[config.mk]
export PLATFORM = asap7
export DESIGN_NAME = fetch_unit
export DESIGN_NICKNAME = d
export VERILOG_FILES = /design/src/rtl/cpu_pkg.sv /design/src/rtl/fetch_unit.sv
export SDC_FILE = /design/constraint.sdc
export NUM_CORES = 1
export LEC_CHECK = 0
export BUFFER_PORTS_ARGS = -buffer_cell BUFx2_ASAP7_75t_R
export CORE_UTILIZATION = 45
export CORNER = BC
export CTS_CLUSTER_SIZE = 12
export DETAILED_ROUTE_END_ITERATION = 10
export GPL_TIMING_DRIVEN = 1
export PLACE_DENSITY = 0.77
export SKIP_CTS_REPAIR_TIMING = 1
export SKIP_LAST_GASP = 1
export SLEW_MARGIN = 20
export SYNTH_ARGS = -nofsm -noshare
export SYNTH_HDL_FRONTEND = slang
export SYNTH_SLANG_ARGS = --single-unit
[constraint.sdc]
# times in ps, capacitances in fF
create_clock -name clk -period 210 [get_ports clk]
set_input_delay 21 -clock clk [delete_from_list [all_inputs] [get_ports clk]]
set_output_delay 21 -clock clk [all_outputs]
set_load 3 [all_outputs]
[src/rtl/cpu_pkg.sv]
// Shared CPU definitions: default bus widths and the fetch FSM state encoding.
package cpu_pkg;

  localparam int unsigned DEF_ADDR_W  = 8;
  localparam int unsigned DEF_DATA_W  = 8;
  localparam int unsigned OPERAND_BIT = 7;

  typedef enum logic [1:0] {
    F_OP  = 2'd0,
    W_OP  = 2'd1,
    W_ARG = 2'd2,
    HOLD  = 2'd3
  } fetch_state_t;

endpackage

[src/rtl/fetch_unit.sv]
// Instruction fetch: reads one- or two-byte instructions from single-cycle program
// memory, advances the program counter per byte, and hands the result to decode.
module fetch_unit
  import cpu_pkg::*;
#(
  parameter int unsigned ADDR_W = DEF_ADDR_W,
  parameter int unsigned DATA_W = DEF_DATA_W
) (
  input  logic              clk,
  input  logic              rst,
  input  logic [ADDR_W-1:0] pc,
  output logic              pc_adv,
  output logic              mem_rd,
  output logic [ADDR_W-1:0] mem_addr,
  input  logic [DATA_W-1:0] mem_data,
  input  logic              flush,
  output logic              ir_valid,
  input  logic              ir_ready,
  output logic [DATA_W-1:0] ir_opcode,
  output logic [DATA_W-1:0] ir_operand,
  output logic              ir_two_byte,
  output logic [ADDR_W-1:0] ir_addr
);

  fetch_state_t state;
  fetch_state_t next_state;

  logic has_operand;

  assign has_operand = mem_data[OPERAND_BIT];

  // Memory is always addressed by the counter; the strobe qualifies it.
  assign mem_addr = pc;

  // State register
  always_ff @(posedge clk) begin
    if (rst) begin
      state <= F_OP;
    end else begin
      state <= next_state;
    end
  end

  // Next state and read/advance strobes
  always_comb begin
    next_state = state;
    mem_rd     = 1'b0;
    pc_adv     = 1'b0;
    case (state)
      F_OP: begin
        mem_rd     = 1'b1;
        pc_adv     = 1'b1;
        next_state = W_OP;
      end
      W_OP: begin
        if (has_operand) begin
          mem_rd     = 1'b1;
          pc_adv     = 1'b1;
          next_state = W_ARG;
        end else begin
          next_state = HOLD;
        end
      end
      W_ARG: next_state = HOLD;
      HOLD: begin
        if (ir_ready) begin
          next_state = F_OP;
        end
      end
      default: next_state = F_OP;
    endcase
    // A redirect or reset abandons the fetch and suppresses any counter advance.
    if (rst || flush) begin
      mem_rd     = 1'b0;
      pc_adv     = 1'b0;
      next_state = F_OP;
    end
  end

  // Instruction register; returning data is discarded on a flush.
  always_ff @(posedge clk) begin
    if (rst) begin
      ir_valid    <= 1'b0;
      ir_opcode   <= '0;
      ir_operand  <= '0;
      ir_two_byte <= 1'b0;
      ir_addr     <= '0;
    end else begin
      ir_valid <= (next_state == HOLD);
      if (!flush) begin
        case (state)
          F_OP: ir_addr <= pc;
          W_OP: begin
            ir_opcode   <= mem_data;
            ir_two_byte <= has_operand;
            if (!has_operand) begin
              ir_operand <= '0;
            end
          end
          W_ARG:   ir_operand <= mem_data;
          default: ;
        endcase
      end
    end
  end

endmodule
==> impl_metrics.ini, run 1 <==
[outcome]
outcome = finished, final reports clean

[finish]
fin_nets = 213
stdcell_count = 240
n_fill_cell = 230
layout-drive-gt1-share_pct = 50.0
area_growth_syn_to_layout_pct = 20.0
antenna_cells = 0
utilization_pct = 56.1

[grt]
grt_pass1_vias = 1329
overflow = 0
track_usage_pct = 6.01
grt_max_degree = 26
grt_pass1_wl_um = 597

[cts]
clk_pin_slew_ps = 34
htreeDepth = 1
cts_tree = done
clock-sinks = 27
clock-root-buffer = BUFx2
numCtsBuffers = 3
insertion_delay_ps = 38
clockBufferDepth = 2

[floorplanning]
boundaryPins = 56
rows = 24
die_x_um = 8.68
die_area_um2 = 75.4
core_area_um2 = 43.0
die_h_um = 8.68
start_util_pct = 46.7

[synthesis]
synth_cell_types = 22
syn_area_per_cell_um2 = 0.132
yosysSeqAreaShare_pct = 39.2
ys.flop_type = DFFHQNx1
synth.largest_area_cell = DFFHQNx1
synthArstFlopShare_pct = 0
synth_top_cell_area_share_pct = 39.2
synth_common_cells = DFFHQNx1 (27), INVx1 (27), OA211x2 (17)
synth_warnings = 1
netlist_area_um2 = 20.1
synth_seq_cells = 27
ys_top_cells_by_area = DFFHQNx1 (39%), OA211x2 (9.9%), AO31x2 (8.1%)
syn_inst = 152
syn_nets = 172

[placed_design]
dp_hpwl_um = 280
dp.cells = 234
place_congestion = 0.509
io_buffers = 55
dp_slack_ps = 45.0

[routing]
first_pass_iters = 3
ant_nets = 0
vias = 1417
viasPerCell = 5.90
wirelength_um = 363
drtIter0Drc = 43
wire_per_inst_um = 1.51
drc = 0

[power]
cellPowerDensity_nw_per_um2 = 18100
peakVddDrop_uv = 4360
p_leak_nw = 14.5

[sta]
finalSetupTns_ps = 0
fin_worst_skew_ps = 2.29
finalHoldViolCount = 0
fin_crit_sh_pct = 89.9
max_slew_margin_pct = 80.9
rsz0062_at_grt = false
whs_ps = 0.984
worst_pin_slew_ps = 61.0
fin_ws_ps = 21.2
drv_slew = 0
fin_crit_ps = 189
finalSetupViolCount = 0
fmax_ghz = 5.30

[min_path]
hold_class = in -> reg
holdCritStartpoint = ir_ready

[worst_setup_path]
critPathLaunchType = flop
reg2reg_from = state[1]$_SDFF_PP0_
worst_ep_required_time_ps = 189
crit_arrival_ps = 168
cp_max_fo = 9
critPathCaptureType = primary output
cp-startpoint = state[1]$_SDFF_PP0_
critPathKind = reg -> out

[run]
cap_violations = 0
[area by class of cell]
type                            count  area (µm²)  area share (%)
Timing Repair Buffer               59        4.33            17.9
Clock buffer                        4       0.656            2.72
Inverter                           29        1.43            5.92
Multi-Input combinational cell     73        8.44            35.0
Tap cell                           48        1.40            5.80
Sequential cell                    27        7.87            32.6
[path summary, 6_finish.rpt]
check	to	slack (ps)	cells past startpoint
worst max-delay path	mem_rd	21	3
worst min-delay path	ir_valid$_SDFF_PP0_	1	3
worst max register to register	ir_opcode[7]$_SDFFE_PP0P_	48	3
worst min register to register	state[0]$_SDFF_PP0_	52	1
[registers in the layout, summed over array words and instances, names as in the netlist]
| name | cells |
|---|---|
| ir_opcode | 8 |
| ir_addr | 8 |
| state | 2 |
| ir_valid | 1 |
| ir_operand | 8 |
[cells in the final DEF, fill, tap and decap left out, types with 2 or more instances in the layout]
cell type and instances:
NAND2x1 2, OA21x2 3, AND2x2 2, INVx1 27, BUFx3 2, OR2x2 2, OR3x1 2, NOR2x1 10
AND5x1 7, OR4x1 15, AND3x1 3, AO31x2 7, OA211x2 17, BUFx2 60, DFFHQNx1 27
[cells by family (layout without fill, tap and decap cells)]
kind of cell / after synthesis / in the layout / share of synthesized area, %
AO/OA/AOI/OAI: 29 / 29 / 20.7
buffers and inverters: 52 / 92 / 18.9
flip-flops: 27 / 27 / 39.2
AND/OR/NAND/NOR: 44 / 44 / 21.3
[report_power, final]
group	switching (mW)	internal [mW]	total (mW)
clock	0.0629	0.0833	0.146
sequential	0.00379	0.205	0.209
combinational	0.0454	0.0366	0.0820
[critical path, cell delays in order, from the launching register on]
cell and delay [ps]:
DFFHQNx1 59, BUFx3 26, AND4x1 25, BUFx2 19
[routing by layer]
layer | vias up | routed length [µm] | track usage, %
M5 | 0 | 23 | 2.77
M3 | 86 | 157 | 10.6
M6 | 0 | 0 | 0
M4 | 29 | 43 | 3.84
M1 | 596 | - | -
M7 | - | 0 | 0
M2 | 706 | 138 | 12.5
[metrics by stage]
stage          cell area (µm²)  total power [mW]
6_report                  24.1             0.437
5_1_grt                   24.1             0.448
4_1_cts                   24.0             0.439
3_5_place_dp              23.3             0.298
3_3_place_gp              23.3             0.297
2_1_floorplan             20.1             0.281
Note: power is estimated with default switching activity, not from simulation.
==> run 2: changes to the inputs <==
- CORE_ASPECT_RATIO: unset -> 0.75
==> run 2 against run 1 <==
Against the previous run: hold slack got worse by 0.22 ps; critical path depth is the same; utilization down 0.73 points; sequential share of layout area rose by 0.099 points; global-route usage up 0.31 points; largest cell class unchanged.
==> impl_metrics.ini, run 2 (synthesis gave the netlist of run 1 again) <==
[outcome]
outcome = finished, final reports clean

[sta]
whs_ps = 0.759
fin_crit_ps = 187
finalSetupTns_ps = 0
fin_crit_sh_pct = 89.3
max_slew_margin_pct = 82.3
finalSetupViolCount = 0
worst_pin_slew_ps = 56.7
drv_slew = 0
fin_worst_skew_ps = 1.91
rsz0062_at_grt = false
fmax_ghz = 5.33
finalHoldViolCount = 0

[finish]
antenna_cells = 0
layout-drive-gt1-share_pct = 50.3
area_growth_syn_to_layout_pct = 19.7
fin_nets = 214
layout_common_cells = BUFx2 (59), INVx1 (27), DFFHQNx1 (27), OA211x2 (17), OR4x1 (15)
largest_registers = ir_addr: 8 flops, ir_opcode: 8 flops, ir_operand: 8 flops
final_common_cell = BUFx2
n_fill_cell = 247

[min_path]
holdCritStartpoint = mem_data[5]
hold_class = in -> reg

[cts]
clock-root-buffer = BUFx2
insertion_delay_ps = 37
clockBufferDepth = 2
clk_pin_slew_ps = 37
cts_tree = done
htreeDepth = 1
numCtsBuffers = 3
clock-sinks = 27

[floorplanning]
die_h_um = 7.79
core_area_um2 = 43.5
rows = 21
die_x_um = 9.72
boundaryPins = 56
start_util_pct = 46.2
die_area_um2 = 75.7

[grt]
grt_max_degree = 26
grt_pass1_vias = 1348
track_usage_pct = 6.32
grt_pass1_wl_um = 616
overflow = 0

[worst_setup_path]
cp_max_fo = 9
critPathLaunchType = flop
worst_ep_required_time_ps = 189
reg2reg_from = state[0]$_SDFF_PP0_
critPathKind = reg -> out
cp-startpoint = state[1]$_SDFF_PP0_
critPathCaptureType = primary output
crit_arrival_ps = 166

[routing]
wirelength_um = 383
wl_m3_um = 155
viasPerCell = 6.17
drc = 0
wire_per_inst_um = 1.63
first_pass_iters = 4
drtIter0Drc = 40
ant_nets = 0
wirelength_m2_um = 161
vias = 1451
m4_wirelength_um = 51

[placed_design]
dp_hpwl_um = 299
io_buffers = 55
place_congestion = 0.522

[power]
p_total_uw = 437
cellPowerDensity_nw_per_um2 = 18200
peakVddDrop_uv = 6000
p_leak_nw = 14.7

[run]
cap_violations = 0
[run 2: cell types whose count changed in the layout (fill, tap and decap cells not counted), sizes merged]
| cell | previous run | this run |
|---|---|---|
| BUF | 63 | 64 |
[run 2: layer usage]
metal  GRT usage, %  vias up  share of wire, %
M7                0        -                 0
M6                0        0                 0
M5             1.76        0               3.7
M4             4.52       19                13
M3             10.4      109                40
M2             14.5      725                42
M1                -      598                 -
[run 2: worst paths after layout]
check	to	slack [ps]	cells past startpoint
max	mem_rd	23	3
min	ir_operand[5]$_SDFFE_PP0P_	0.8	3
max reg2reg	ir_opcode[4]$_SDFFE_PP0P_	43	3
min reg2reg	ir_addr[4]$_SDFFE_PP0P_	53	2
[run 2: power by group]
group	total [mW]	internal, mW	switching [mW]
clock network	0.146	0.0832	0.0623
logic	0.0822	0.0370	0.0453
registers	0.209	0.205	0.00418
total	0.437	0.326	0.112
[run 2: critical path, cell delays in order (launching register included)]
cell and delay (ps):
DFFHQNx1 58, BUFx3 26, AND4x1 25, BUFx2 18
[run 2: final cells by class]
cell class | instances | area [µm²] | share of cell area, %
multi-input cells | 73 | 8.44 | 35.1
flip-flops and latches | 27 | 7.87 | 32.7
repair buffers | 60 | 4.43 | 18.4
inverters | 29 | 1.43 | 5.94
well taps | 42 | 1.22 | 5.09
clock buffers | 4 | 0.656 | 2.73
[run 2: per-stage QoR]
step / cell area [µm²] / setup slack (ps) / cells / util [%]
2_1_floorplan: 20.1 / 68.0 / 152 / -
3_3_place_gp: 23.3 / 45.4 / 230 / 53.7
3_5_place_dp: 23.3 / 41.5 / 230 / 53.7
4_1_cts: 24.0 / 21.4 / 234 / 55.2
5_1_grt: 24.1 / 16.3 / 235 / 55.3
6_report: 24.1 / 22.5 / 235 / 55.3
==> run 3: changes to the inputs <==
- ABC_AREA: unset -> 1
==> run 3 against run 2 <==
Against the previous run: sequential power grew 2%; non-clock buffer count increased by 18; utilization increased by 6.2 points; critical endpoint unchanged; sequential share of layout area decreased by 0.87 points; final cell count increased by 8.9%; register-to-register slack got worse by 6 ps; global-route usage decreased by 0.22 points; wire length shrank 3.4%; combinational power increased by 11%; largest power group unchanged; clock skew is 1.3 ps higher; clock power is 43% lower.
==> impl_metrics.ini, run 3 <==
[finish]
n_fill_cell = 232
fin_nets = 237
antenna_cells = 0
final_common_cell = BUFx2
layout_common_cells = BUFx2 (76), INVx1 (28), AOI21x1 (26), DFFHQNx1 (26), OAI21x1 (25)
utilization_pct = 61.5
largest_registers = ir_addr: 8 flops, ir_opcode: 8 flops, ir_operand: 8 flops
area_growth_syn_to_layout_pct = 30.5
multiInputGateArea_um2 = 8.30
final_area_um2 = 24.8
layout-drive-gt1-share_pct = 40.3
seqCellArea_um2 = 7.89

[synthesis]
synth.largest_area_cell = DFFHQNx1
synth_common_cells = INVx1 (28), DFFHQNx1 (27), AOI21x1 (26)
synth_cell_types = 17
yosysSeqAreaShare_pct = 41.5
ys_top_cells_by_area = DFFHQNx1 (42%), AOI21x1 (16%), OAI21x1 (15%)
synth_most_common_cell = INVx1
syn_area_per_cell_um2 = 0.126
syn_inst = 150
netlist_area_um2 = 19.0
synth_seq_cells = 27
syn_nets = 170
ys.flop_type = DFFHQNx1
synth_warnings = 1
synthArstFlopShare_pct = 0
synth_top_cell_area_share_pct = 41.5

[floorplanning]
boundaryPins = 56
core_area_um2 = 40.2
die_x_um = 9.50
start_util_pct = 47.1
die_area_um2 = 72.4
die_h_um = 7.62
rows = 20

[cts]
numCtsBuffers = 3
clock-sinks = 27
cts_tree = done
insertion_delay_ps = 37
clock-root-buffer = BUFx2
htreeDepth = 1
clk_pin_slew_ps = 33
clockBufferDepth = 2

[power]
peakVddDrop_uv = 4800
cellPowerDensity_nw_per_um2 = 15700
p_leak_nw = 13.5

[grt]
grt_pass1_wl_um = 573
overflow = 0
track_usage_pct = 6.10
grt_pass1_vias = 1344
grt_max_degree = 17

[min_path]
hold_class = in -> reg
holdPathStages = 3

[sta]
finalSetupTns_ps = 0
max_slew_margin_pct = 81.9
finalSetupViolCount = 0
fin_crit_sh_pct = 96.1
finalHoldViolCount = 0
fin_ws_ps = 8.12
fin_worst_skew_ps = 3.19
fmax_ghz = 4.95
drv_slew = 0
rsz0062_at_grt = false
worst_pin_slew_ps = 58.0
fin_crit_ps = 202

[worst_setup_path]
critPathLaunchType = flop
worst_ep_required_time_ps = 189
r2r_slack_ps = 36
cp_num_cells = 4
cp_top_family = flip-flops
critPathKind = reg -> out
critPathCaptureType = primary output
r2r_cells = 6
slowest_stage = DFFHQNx2
crit_buf_inv = 2
cp_max_fo = 9
cp_cell_sequence = INVx2 -> AOI21x1 -> AND3x1 -> BUFx2
cp_slowest_stage_delay_ps = 54
crit_arrival_ps = 181

[routing]
wire_per_inst_um = 1.45
first_pass_iters = 2
drc = 0
ant_nets = 0
drtIter0Drc = 1
vias = 1425
wirelength_um = 370
viasPerCell = 5.57

[placed_design]
dp_slack_ps = 40.7
dp_hpwl_um = 302
placed_cell_area_um2 = 23.2
place_congestion = 0.475
io_buffers = 55

[outcome]
outcome = finished, final reports clean

[run]
cap_violations = 0
## run 3: logic make-up after synthesis
kind of cell | share of synthesized area, %
buffers and inverters | 14.8
flip-flops | 41.5
AO/OA/AOI/OAI | 31.8
AND/OR/NAND/NOR | 11.9
## run 3: area by class of cell
class                   instances  area share (%)
multi-input cells              77            33.5
repair buffers                 78            23.3
flip-flops and latches         27            31.9
well taps                      40            4.71
inverters                      30            5.42
clock buffers                   4            1.18
## run 3: path summary, 6_finish.rpt
check / end / start
max: mem_rd / state[1]$_SDFF_PP0_
min: ir_operand[7]$_SDFFE_PP0P_ / flush
max reg2reg: ir_opcode[1]$_SDFFE_PP0P_ / state[1]$_SDFF_PP0_
min reg2reg: ir_opcode[0]$_SDFFE_PP0P_ / ir_opcode[0]$_SDFFE_PP0P_
## run 3: metal layers
layer  GRT usage (%)  up-vias  wire length (µm)
M1                 -      597                 -
M4              2.68       36                31
M7                 0        -                 0
M2              11.5      719               124
M6                 0        0                 0
M3              12.8       73               188
M5              2.81        0                24
## run 3: worst register-to-register path: cells and delay by family (launching register included)
| family | cells | stage delay (ps) |
|---|---|---|
| buf+inv | 2 | 50 |
| compound gates | 2 | 29 |
| flops | 1 | 56 |
| simple gates | 2 | 29 |
## run 3: metrics by stage
step	instances	hold WS [ps]	total power [mW]
after floorplan	150	16.9	0.279
after global placement	235	34.0	0.303
after detailed placement	235	34.4	0.305
after CTS	239	-8.75	0.382
after global routing	256	1.09	0.397
final	256	0.403	0.388
## run 3: where the power goes
group,switching [mW],internal (mW)
clock network,0.0581,0.0257
registers,0.00780,0.205
logic,0.0544,0.0369
total,0.120,0.267
